[config.mk]
export PLATFORM = asap7
export DESIGN_NAME = imem_boot_loader_flat
export DESIGN_NICKNAME = d
export VERILOG_FILES = /design/src/rtl/imem_boot_loader_if.sv /design/src/rtl/imem_boot_loader.sv /design/src/flat_wrapper.sv
export SDC_FILE = /design/constraint.sdc
export NUM_CORES = 1
export LEC_CHECK = 0
export CORE_MARGIN = 2
export CORE_UTILIZATION = 70
export CORNER = WC
export CTS_BUF_LIST = BUFx2_ASAP7_75t_R BUFx4_ASAP7_75t_R BUFx8_ASAP7_75t_R
export DETAILED_ROUTE_END_ITERATION = 10
export DONT_BUFFER_PORTS = 1
export GPL_ROUTABILITY_DRIVEN = 0
export PLACE_DENSITY = 0.95
export SETUP_SLACK_MARGIN = 30.0
export SYNTH_ARGS = -nofsm -noshare
export SYNTH_HDL_FRONTEND = slang
export SYNTH_SLANG_ARGS = --single-unit
[constraint.sdc]
# times in ps, capacitances in fF
create_clock -name clk -period 1090 [get_ports clk]
set_input_delay 327 -clock clk [delete_from_list [all_inputs] [get_ports clk]]
set_output_delay 327 -clock clk [all_outputs]
set_load 0.5 [all_outputs]
[src/rtl/imem_boot_loader_if.sv]
// Byte-stream input and instruction-memory write bus of the boot loader.
// The loader sits on the slave side; a stream source and memory model use master.
interface imem_boot_loader_if #(
  parameter int unsigned ADDR_W = 32
);
  logic              in_valid;
  logic [7:0]        in_data;
  logic              in_ready;
  logic              imem_we;
  logic [ADDR_W-1:0] imem_addr;
  logic [31:0]       imem_wdata;

  modport master (
    output in_valid, in_data,
    input  in_ready, imem_we, imem_addr, imem_wdata
  );

  modport slave (
    input  in_valid, in_data,
    output in_ready, imem_we, imem_addr, imem_wdata
  );
endinterface

[src/rtl/imem_boot_loader.sv]
// Boot loader: parses a length-prefixed, XOR-checksummed byte frame into 32-bit
// instruction-memory writes and holds the core in reset until the image verifies.
module imem_boot_loader #(
  parameter int unsigned       ADDR_W    = 32,
  parameter logic [ADDR_W-1:0] BASE_ADDR = '0,
  parameter int unsigned       MAX_WORDS = 256
) (
  input  logic                clk,
  input  logic                reset,
  imem_boot_loader_if.slave   bus,
  input  logic                restart,
  output logic                core_hold,
  output logic                done,
  output logic                error
);

  typedef enum logic [2:0] {
    StLen0, StLen1, StLenErr, StData, StCheck, StDone, StError
  } state_e;

  state_e            state_q;
  logic              in_ready_q;
  logic              imem_we_q;
  logic [ADDR_W-1:0] imem_addr_q;
  logic [31:0]       imem_wdata_q;
  logic [31:0]       shift_q;
  logic [1:0]        byte_cnt_q;
  logic [15:0]       len_q;
  logic [15:0]       word_idx_q;
  logic [7:0]        chk_q;
  logic              core_hold_q;
  logic              done_q;
  logic              error_q;

  logic              accept;
  logic [15:0]       len_next;
  logic              len_bad;
  logic [31:0]       word_next;
  logic              last_word;
  logic [ADDR_W-1:0] word_addr;

  always_comb begin
    accept    = bus.in_valid & in_ready_q;
    len_next  = {bus.in_data, len_q[7:0]};
    len_bad   = (len_next == 16'd0) || (32'(len_next) > MAX_WORDS);
    // Bytes arrive LSB first, so each new byte enters at the top and shifts down.
    word_next = {bus.in_data, shift_q[31:8]};
    last_word = (word_idx_q == len_q - 16'd1);
    word_addr = BASE_ADDR + ADDR_W'({word_idx_q, 2'b00});
  end

  always_ff @(posedge clk or negedge reset) begin
    if (!reset) begin
      state_q      <= StLen0;
      in_ready_q   <= 1'b1;
      imem_we_q    <= 1'b0;
      imem_addr_q  <= BASE_ADDR;
      imem_wdata_q <= '0;
      shift_q      <= '0;
      byte_cnt_q   <= '0;
      len_q        <= '0;
      word_idx_q   <= '0;
      chk_q        <= '0;
      core_hold_q  <= 1'b1;
      done_q       <= 1'b0;
      error_q      <= 1'b0;
    end else begin
      imem_we_q <= 1'b0;
      unique case (state_q)
        StLen0: begin
          if (accept) begin
            len_q[7:0] <= bus.in_data;
            state_q    <= StLen1;
          end
        end
        StLen1: begin
          if (accept) begin
            len_q[15:8] <= bus.in_data;
            if (len_bad) begin
              state_q    <= StLenErr;
              in_ready_q <= 1'b0;
            end else begin
              state_q <= StData;
            end
          end
        end
        StLenErr: begin
          state_q <= StError;
          error_q <= 1'b1;
        end
        StData: begin
          if (accept) begin
            shift_q    <= word_next;
            chk_q      <= chk_q ^ bus.in_data;
            byte_cnt_q <= byte_cnt_q + 2'd1;
            if (byte_cnt_q == 2'd3) begin
              imem_we_q    <= 1'b1;
              imem_wdata_q <= word_next;
              imem_addr_q  <= word_addr;
              word_idx_q   <= word_idx_q + 16'd1;
              if (last_word) state_q <= StCheck;
            end
          end
        end
        StCheck: begin
          if (accept) begin
            in_ready_q <= 1'b0;
            if (bus.in_data == chk_q) begin
              state_q     <= StDone;
              done_q      <= 1'b1;
              core_hold_q <= 1'b0;
            end else begin
              state_q <= StError;
              error_q <= 1'b1;
            end
          end
        end
        StDone, StError: begin
          if (restart) begin
            state_q     <= StLen0;
            in_ready_q  <= 1'b1;
            core_hold_q <= 1'b1;
            done_q      <= 1'b0;
            error_q     <= 1'b0;
            byte_cnt_q  <= '0;
            word_idx_q  <= '0;
            chk_q       <= '0;
            len_q       <= '0;
          end
        end
        default: begin
          state_q     <= StError;
          in_ready_q  <= 1'b0;
          core_hold_q <= 1'b1;
          error_q     <= 1'b1;
        end
      endcase
    end
  end

  assign bus.in_ready   = in_ready_q;
  assign bus.imem_we    = imem_we_q;
  assign bus.imem_addr  = imem_addr_q;
  assign bus.imem_wdata = imem_wdata_q;
  assign core_hold      = core_hold_q;
  assign done           = done_q;
  assign error          = error_q;

endmodule

[src/flat_wrapper.sv]
// flat-port wrapper written by rule: the top's interface ports become plain ports
module imem_boot_loader_flat 
#(
  parameter int unsigned       ADDR_W    = 32,
  parameter logic [ADDR_W-1:0] BASE_ADDR = '0,
  parameter int unsigned       MAX_WORDS = 256
)
  (clk, reset, restart, core_hold, done, error, bus_in_valid, bus_in_data, bus_in_ready, bus_imem_we, bus_imem_addr, bus_imem_wdata);
  imem_boot_loader_if #(.ADDR_W(ADDR_W)) bus_i ();
  input  logic clk;
  input  logic reset;
  input  logic restart;
  output logic core_hold;
  output logic done;
  output logic error;
  input wire logic [$bits(bus_i.in_valid)-1:0] bus_in_valid;
  input wire logic [$bits(bus_i.in_data)-1:0] bus_in_data;
  output wire logic [$bits(bus_i.in_ready)-1:0] bus_in_ready;
  output wire logic [$bits(bus_i.imem_we)-1:0] bus_imem_we;
  output wire logic [$bits(bus_i.imem_addr)-1:0] bus_imem_addr;
  output wire logic [$bits(bus_i.imem_wdata)-1:0] bus_imem_wdata;
  assign bus_i.in_valid = bus_in_valid;
  assign bus_i.in_data = bus_in_data;
  assign bus_in_ready = bus_i.in_ready;
  assign bus_imem_we = bus_i.imem_we;
  assign bus_imem_addr = bus_i.imem_addr;
  assign bus_imem_wdata = bus_i.imem_wdata;
  imem_boot_loader #(.ADDR_W(ADDR_W), .BASE_ADDR(BASE_ADDR), .MAX_WORDS(MAX_WORDS)) u_core (.clk(clk), .reset(reset), .bus(bus_i), .restart(restart), .core_hold(core_hold), .done(done), .error(error));
endmodule
Word level (Yosys, flattened, before mapping)
Cells that the tools add are included.
{ "classes": {"eq_ne": 19, "n_mux": 41, "addsub": 3, "order_cmp": 1, "bitwise": 5, "reduce_logical": 22} }
{ "op_table": {"columns": ["cell", "n"], "rows": [
  ["$mux 16", 3],
  ["$pmux 8 s2", 3],
  ["$pmux 16 s2", 1],
  ["$mux 8", 3],
  ["$mux 3", 7],
  ["$add 16x1->16 const B", 1],
  ["$eq 16x16->1", 1],
  ["$gt 16x9->1 const B", 1],
  ["$logic_not 16->1", 1],
  ["$ne 2x1->1 const B", 8],
  ["$reduce_and 4->1", 4],
  ["$sub 16x1->16 const B", 1],
  ["$mux 1", 15],
  ["$pmux 3 s5", 1],
  ["$reduce_and 3->1", 4],
  ["$eq 3x3->1 const B", 3],
  ["$eq 8x8->1", 1],
  ["$reduce_bool 2->1", 4],
  ["$xor 8x8->8", 1],
  ["$reduce_and 7->1", 1],
  ["$eq 3x2->1 const B", 2],
  ["$mux 2", 3],
  ["$pmux 1 s3", 2],
  ["$reduce_or 3->1", 2],
  ["15 further kinds", 18]
]} }
{ "totals": {"wordCells": 105, "out_inout_bits": 69, "register_bits": 130} }

Depth between registers and ports, before layout
Gate-level depths: netlist of run 1.
{ "depth": {"depth_word": 6, "ltp_mapped": 8, "mapped_depth_nobuf": 7} }

Worst setup path after synthesis of run 1
Ideal clock, no wire load.
{ "synth_timing": {"path_kind": "input-to-reg", "from": "in bus_in_valid", "to": "reg u_core.word_idx_q[12]", "cell_stages": 7, "setup_slack_ps": 388.3, "setup_ps": 33.3, "arrival_ps": 668.3, "required_ps": 1056.7, "cell_sequence": "INVx1 OR5x1 AO21x2 OR4x1 OR2x2 XOR2x2 AND2x4"} }
{ "synth_via": {"elab_chain_cells": 3} }
{ "synth_lines": {"columns": ["element", "line_no", "source"], "rows": [
  ["from (decl)", "flat_wrapper.sv:16", "input wire logic [$bits(bus_i.in_valid)-1:0] bus_in_valid;"],
  ["$and 1x1->1", "imem_boot_loader.sv:43", "accept = bus.in_valid & in_ready_q;"],
  ["$ne 2x1->1 (no source line)", null, null],
  ["$reduce_and 4->1 (no source line)", null, null],
  ["to (signal assigned)", "imem_boot_loader.sv:100", "word_idx_q <= word_idx_q + 16'd1;"],
  ["to (decl)", "imem_boot_loader.sv:29", "logic [15:0] word_idx_q;"]
]} }
Every way passes these cells.
A chain may end at the register's enable or synchronous reset.

Final worst setup path of run 1
{ "layout_timing": {"from": "in bus_in_valid", "to": "reg u_core.imem_addr_q[11], in the netlist u_core.bus.imem_addr[11]"} }
{ "layout_via": {"elab_chain_cells": 2} }
{ "layout_lines": {"columns": ["element", "line_no", "source"], "rows": [
  ["$and 1x1->1", "imem_boot_loader.sv:43", null],
  ["$reduce_and 3->1 (no source line)", null, null],
  ["to (signal assigned)", "imem_boot_loader.sv:99", "imem_addr_q <= word_addr;"],
  ["to (decl)", "imem_boot_loader.sv:24", "logic [ADDR_W-1:0] imem_addr_q;"]
]} }
Every way passes these cells.

==> summary.md, run 1 <==
| Metric | Value |
|---|---|
| CP Buf/Inv Count | 3 |
| Share of cells above drive strength 1 | between 20 and 25% |
| # setup viols final | 0 |
| Vias in the first global route | 5274 |
| Nets@finish | roughly 740 |
| Slew HR | 5.14% |
| Final Hold Fails | 0 |
| DP Wirelength | 1220 um |
| Power per cell area | 3770 nW/um^2 |
| Critical path type | in -> reg |
| Post-route ant nets | 0 |
| Clock transition at path regs | 22 ps |
| Yosys reg bits | approximately 120 |
| Util after Layout | between 80% and 90% |
| DR pass1 iterations | 4 |
| Iter 0 DRT Violations | 197 |
| Main flop type after synthesis | DFFASRHQNx1 |
| CP max stage delay | 134 ps |
| Largest net degree at the start of global routing | ~120 |
| Most frequent cells in the layout | 122 x DFFASRHQNx1, 122 x TIEHIx1, 89 x INVx1 |
| Via count | between 5000 and 6000 |
| Final WL | roughly 1700 um |
| Hold Crit Class | reg -> reg |
| Fin crit share | between 60 and 70% |
| # DRC | 0 |
| Port Buffers | 0 |
| Cells after synthesis | around 620 |
| Core Rows | 41 |
| CTS buffer count | 17 |
| Initial Util | between 70% and 80% |
| Ports | ~80 |
| Worst-path cell chain | INVx1, OR5x1, BUFx2, INVx4, OA21x2 |
| Worst VDD drop | 0.00162 V |
| Tot Pwr | 0.380 mW |
| Startpoint types | input pin |
| Post-route setup TNS | 0 ps |
| Post-cts resize count | 0 |
| Worst-Skew Late Latency | between 100 and 150 ps |
| Setup Buffers After CTS | 0 |
| Sequential share of the synthesized area | between 50% and 60% |
| First-pass GRT wire length | roughly 2700 um |
| Critical path arrival | between 700 and 800 ps |
| Core Region | ~130 um^2 |
| Unrepaired setup endpoints after global routing | false |
| Sink Count | 122 |
| Yosys cell types | 34 |
| Post-Layout Inst Area | about 100 um^2 |
| CP Data Required Time | 1164 ps |
| Tmin final | 683 ps |
| Die width | ~15 um |
| Root Buffer | BUFx4 |
| Post-Syn Area | 91.2 um^2 |
| Fill cell count | between 500 and 600 |
| Ant diodes | 0 |
| Die height | ~15 um |
| Hold_buf cts | 0 |
| Gr ovfl total | 0 |
| Total GRT Usage | under 10% |
| Max Clk Rate | approximately 1500 MHz |
| Status | complete, no violations |
| Min Hold Slack | roughly 85 ps |
| Mean Syn Cell Area | between 0.1 and 0.15 um^2 |
| Slew @ Worst Pin | 304 ps |
| CP max stage cell | INVx4 |
| CTS tree | built |
| Ys Warns | 1 |
| Family with the most delay on the worst path | buffers and inverters |
| DR vias/cell | about 7.0 |
| Worst Setup End Kind | flop |
| P&R area growth vs syn | 10.5% |
| Crit Path Max Fanout | 82 |
| Post-place instance area | about 97 um^2 |
| P_leak | approximately 920 nW |
| Clock skew | 7.16 ps |
| Async set or reset register ratio after synthesis | 100% |
| Routed len/inst | between 2 and 2.5 um |
| Final Max Tran Viols | 0 |
| Maxcap violations | 0 |
| Die area | approximately 240 um^2 |
| CTS Buffer Depth | 2 |
| H-tree Lvls | 4 |
## final timing paths
path / endpoint / slack [ps] / start / depth (start not counted)
setup / recovery: u_core.bus.imem_addr[11]$_DFFE_PN0P_ / 407 / bus_in_valid / 5
max in group asynchronous: u_core.bus.in_ready$_DFFE_PN1P_ / 861 / reset / 0
min in group asynchronous: u_core.shift_q[24]$_DFFE_PN0P_ / 182 / reset / 0
setup reg to reg: u_core.bus.imem_addr[11]$_DFFE_PN0P_ / 412 / u_core.state_q[0]$_DFFE_PN0P_ / 5
hold / removal: u_core.error$_DFFE_PN0P_ / 85 / u_core.error$_DFFE_PN0P_ / 1
hold reg to reg: u_core.error$_DFFE_PN0P_ / 85 / u_core.error$_DFFE_PN0P_ / 1
## final cells by class
cell class	count	area (um^2)	share of cell area, %
Clock buffer	23	3.65	3.62
Multi-Input combinational cell	360	37.8	37.5
Clock inverter	8	0.539	0.535
Inverter	90	3.98	3.95
Tap cell	82	2.39	2.37
Timing Repair Buffer	3	0.219	0.217
Tie cell	138	6.04	5.99
Sequential cell	122	46.2	45.9
## flip-flops by register name, indices dropped and copies added, names as in the netlist, 2 cells and up
name,flops
u_core.bus.imem_wdata,32
u_core.shift_q,24
u_core.bus.imem_addr,16
u_core.len_q,16
u_core.word_idx_q,16
u_core.chk_q,8
u_core.state_q,3
u_core.byte_cnt_q,2
## stage by stage
step	std cells	worst slack (ps)
CTS	826	436
finish	826	407
global route	826	403
global placement	795	338
floorplan	752	388
detailed placement	795	326
## logic make-up (layout without fill, tap and decap cells)
group,count (synthesis),after routing,synth area share [%]
simple gates,186,186,18.6
compound gates,140,140,16.8
buf+inv,132,124,7.80
flops,122,122,50.7
xor+xnor,34,34,5.98
other cells,2,138,0.0959
## cell usage after synthesis, types with 3 or more instances
library cell	instances	area, um^2
DFFASRHQNx1	122	46.2
INVx1	90	3.94
NAND2x1	64	5.60
OA21x2	41	4.18
BUFx2	38	2.77
AND2x2	31	2.71
AOI21x1	28	3.27
AO21x1	27	2.36
AND3x1	25	2.19
XNOR2x2	20	3.21
AO22x1	16	2.10
XOR2x2	14	2.25
NOR2x1	13	1.14
OR3x1	13	1.14
OAI21x1	12	1.40
AND4x1	10	1.02
OR2x2	10	0.875
OA211x2	8	0.933
OR4x1	7	0.714
OR5x1	6	0.700
AND5x1	3	0.350
BUFx3	3	0.262
## power breakdown
| part | total (mW) | switching (mW) | leakage, nW | internal, mW |
|---|---|---|---|---|
| Sequential | 0.142 | 0.0266 | 284 | 0.115 |
| Combinational | 0.150 | 0.0655 | 563 | 0.0835 |
| Clock | 0.0885 | 0.0371 | 74.6 | 0.0513 |
## metal layers
layer	global-route usage (%)	routed length [um]	vias up
M1	-	-	2093
M2	18.5	522	3136
M3	16.9	820	520
M4	4.08	257	62
M5	2.64	56	6
M6	0	0	0
M7	0	0	-
Power figures use the tool's default switching activity.
==> inputs of run 2 (changes only) <==
--- a/config.mk
+++ b/config.mk
@@ -6,13 +6,13 @@
 export NUM_CORES = 1
 export LEC_CHECK = 0
 export CORE_MARGIN = 2
-export CORE_UTILIZATION = 70
+export CORE_UTILIZATION = 65
 export CORNER = WC
 export CTS_BUF_LIST = BUFx2_ASAP7_75t_R BUFx4_ASAP7_75t_R BUFx8_ASAP7_75t_R
 export DETAILED_ROUTE_END_ITERATION = 10
 export DONT_BUFFER_PORTS = 1
 export GPL_ROUTABILITY_DRIVEN = 0
-export PLACE_DENSITY = 0.95
+export PLACE_DENSITY = 0.92
 export SETUP_SLACK_MARGIN = 30.0
 export SYNTH_ARGS = -nofsm -noshare
 export SYNTH_HDL_FRONTEND = slang
==> constraint.sdc (replaced) <==
# times in ps, capacitances in fF
create_clock -name clk -period 690 [get_ports clk]
set_input_delay 207 -clock clk [delete_from_list [all_inputs] [get_ports clk]]
set_output_delay 207 -clock clk [all_outputs]
set_load 0.5 [all_outputs]
==> run 2 against run 1 <==
  * Core utilization is 5.7 points lower
  * Flip-flop and latch count unchanged
  * Critical endpoint is now u_core.state_q[2]$_DFFE_PN0P_
  * Non-clock buffer count rose by 8
  * Via count increased by 0.53%
  * First-iteration DRC count decreased by 1.5%
  * Die area is 5.7% higher
  * Critical path type is now reg -> reg
  * Count of clock-buffer cells in the layout shrank 1
  * Final cell count up 1.6%
==> summary.md, run 2 (synthesized netlist as in run 1, its figures left out) <==
| Metric | Value |
|---|---|
| Tmin final | slightly above 600 ps |
| CP max stage cell | DFFASRHQNx1 |
| DR pass1 iterations | 3 |
| Util after Layout | approximately three quarters |
| Worst VDD drop | about 0.0035 V |
| Startpoint types | flop |
| CTS buffer count | 17 |
| CTS Buffer Depth | 2 |
| Maxcap violations | 0 |
| Die area | ~250 um^2 |
| P_leak | 954 nW |
| Max reg flops | 32 |
| Via count | just under 6000 |
| Routed len/inst | 2.00 um |
| Hold_buf cts | 0 |
| M4 Wirelength | around 230 um |
| Initial Util | approximately two thirds |
| Nets@finish | 752 |
| Clock skew | slightly below 8 ps |
| Die width | between 15 and 20 um |
| Vias in the first global route | roughly 5300 |
| H-tree Lvls | 4 |
| Hold Crit Class | in -> async |
| Critical path arrival | 697 ps |
| # DRC | 0 |
| Core Region | around 140 um^2 |
| P&R area growth vs syn | 11.8% |
| Slew HR | between 30 and 40% |
| Post-route setup TNS | 0 ps |
| Detailed-routing wirelength on M2 | 567 um |
| Setup slack at placement | around 80 ps |
| Most frequent cells in the layout | 122 x DFFASRHQNx1, 122 x TIEHIx1, 89 x INVx1 |
| Worst setup margin | about 76 ps |
| DP Wirelength | 1260 um |
| Sink Count | between 100 and 150 |
| Iter 0 DRT Violations | 194 |
| Post-route ant nets | 0 |
| Die height | between 15 and 20 um |
| Max Clk Rate | between 1500 and 2000 MHz |
| # setup viols final | 0 |
| Fill cell count | 644 |
| Post-cts resize count | 0 |
| Clock transition at path regs | 22 ps |
| CP Data Required Time | 773 ps |
| Total GRT Usage | 8.37% |
| Critical path type | reg -> reg |
| First-pass GRT wire length | ~2700 um |
| Unrepaired setup endpoints after global routing | false |
| M3 wire length | just over 800 um |
| Status | complete, no violations |
| Fin crit share | 89.0% |
| Worst-path cell chain | AND4x2, XNOR2x2, OR5x1, OR5x1, OR5x1, NAND2x1, AO21x2 |
| CP Buf/Inv Count | 0 |
| Power per cell area | between 5000 and 6000 nW/um^2 |
| Most common cell on crit path | OR5x1 |
| DR vias/cell | 6.97 |
| CP max stage delay | 117 ps |
| Gr ovfl total | 0 |
| Crit Path Max Fanout | 13 |
| Core Rows | 43 |
| Slew @ Worst Pin | between 200 and 250 ps |
| Worst Setup End Kind | flop |
| Final Max Tran Viols | 0 |
| Port Buffers | 0 |
| Family with the most delay on the worst path | simple AND/OR/NAND/NOR gates |
| Tot Pwr | about 0.61 mW |
| Final WL | between 1500 and 2000 um |
| Setup Buffers After CTS | 0 |
| Ports | 81 |
| Root Buffer | BUFx4 |
| Worst-Skew Late Latency | 115 ps |
| Final Hold Fails | 0 |
| Largest net degree at the start of global routing | 123 |
| Ant diodes | 0 |
| Top sig layer | M5 |
| CTS tree | built |
| Share of cells above drive strength 1 | 23.1% |
-- run 2: metal layers --
metal	up-vias	track usage [%]
M7	-	0
M6	0	0
M5	0	2.57
M4	69	3.63
M3	431	16.6
M2	3238	18.3
M1	2110	-
-- run 2: power by group --
group          internal [mW]  switching, mW  total, mW  leakage [nW]
clock                 0.0847         0.0634      0.148          81.0
combinational          0.133          0.109      0.242           588
sequential             0.182         0.0387      0.221           284
-- run 2: path summary, 6_finish.rpt --
path / from / to / slack [ps] / cells past startpoint
max in group asynchronous: reset / u_core.core_hold$_DFFE_PN1P_ / 509 / 0
setup / recovery: u_core.len_q[1]$_DFFE_PN0P_ / u_core.state_q[2]$_DFFE_PN0P_ / 76 / 7
min in group clk: u_core.error$_DFFE_PN0P_ / u_core.error$_DFFE_PN0P_ / 85 / 1
setup reg to reg: u_core.len_q[1]$_DFFE_PN0P_ / u_core.state_q[2]$_DFFE_PN0P_ / 76 / 7
hold / removal: reset / u_core.bus.imem_addr[12]$_DFFE_PN0P_ / 60 / 0
hold reg to reg: u_core.error$_DFFE_PN0P_ / u_core.error$_DFFE_PN0P_ / 85 / 1
-- run 2: area by class of cell --
cell class | count | area, um^2 | area share [%]
Multi-Input combinational cell | 360 | 37.8 | 37.0
Clock buffer | 22 | 3.67 | 3.60
Sequential cell | 122 | 46.2 | 45.3
Inverter | 90 | 3.98 | 3.90
Tap cell | 86 | 2.51 | 2.46
Tie cell | 138 | 6.04 | 5.92
Clock inverter | 10 | 0.802 | 0.786
Timing Repair Buffer | 11 | 0.977 | 0.958
-- run 2: worst register-to-register path: stages (launching register included) --
cell and delay, ps:
DFFASRHQNx1 117, AND4x2 104, XNOR2x2 70, OR5x1 59, OR5x1 73, OR5x1 84, NAND2x1 38, AO21x2 37
-- run 2: through the flow --
| stage | hold slack (ps) | instances | area [um^2] |
|---|---|---|---|
| after global placement | 86.1 | 807 | 97.5 |
| final | 60.1 | 839 | 102 |
| after floorplan | 81.1 | 752 | 97.2 |
| after global routing | 51.5 | 839 | 102 |
| after CTS | 58.1 | 839 | 102 |
| after detailed placement | 86.7 | 807 | 97.5 |
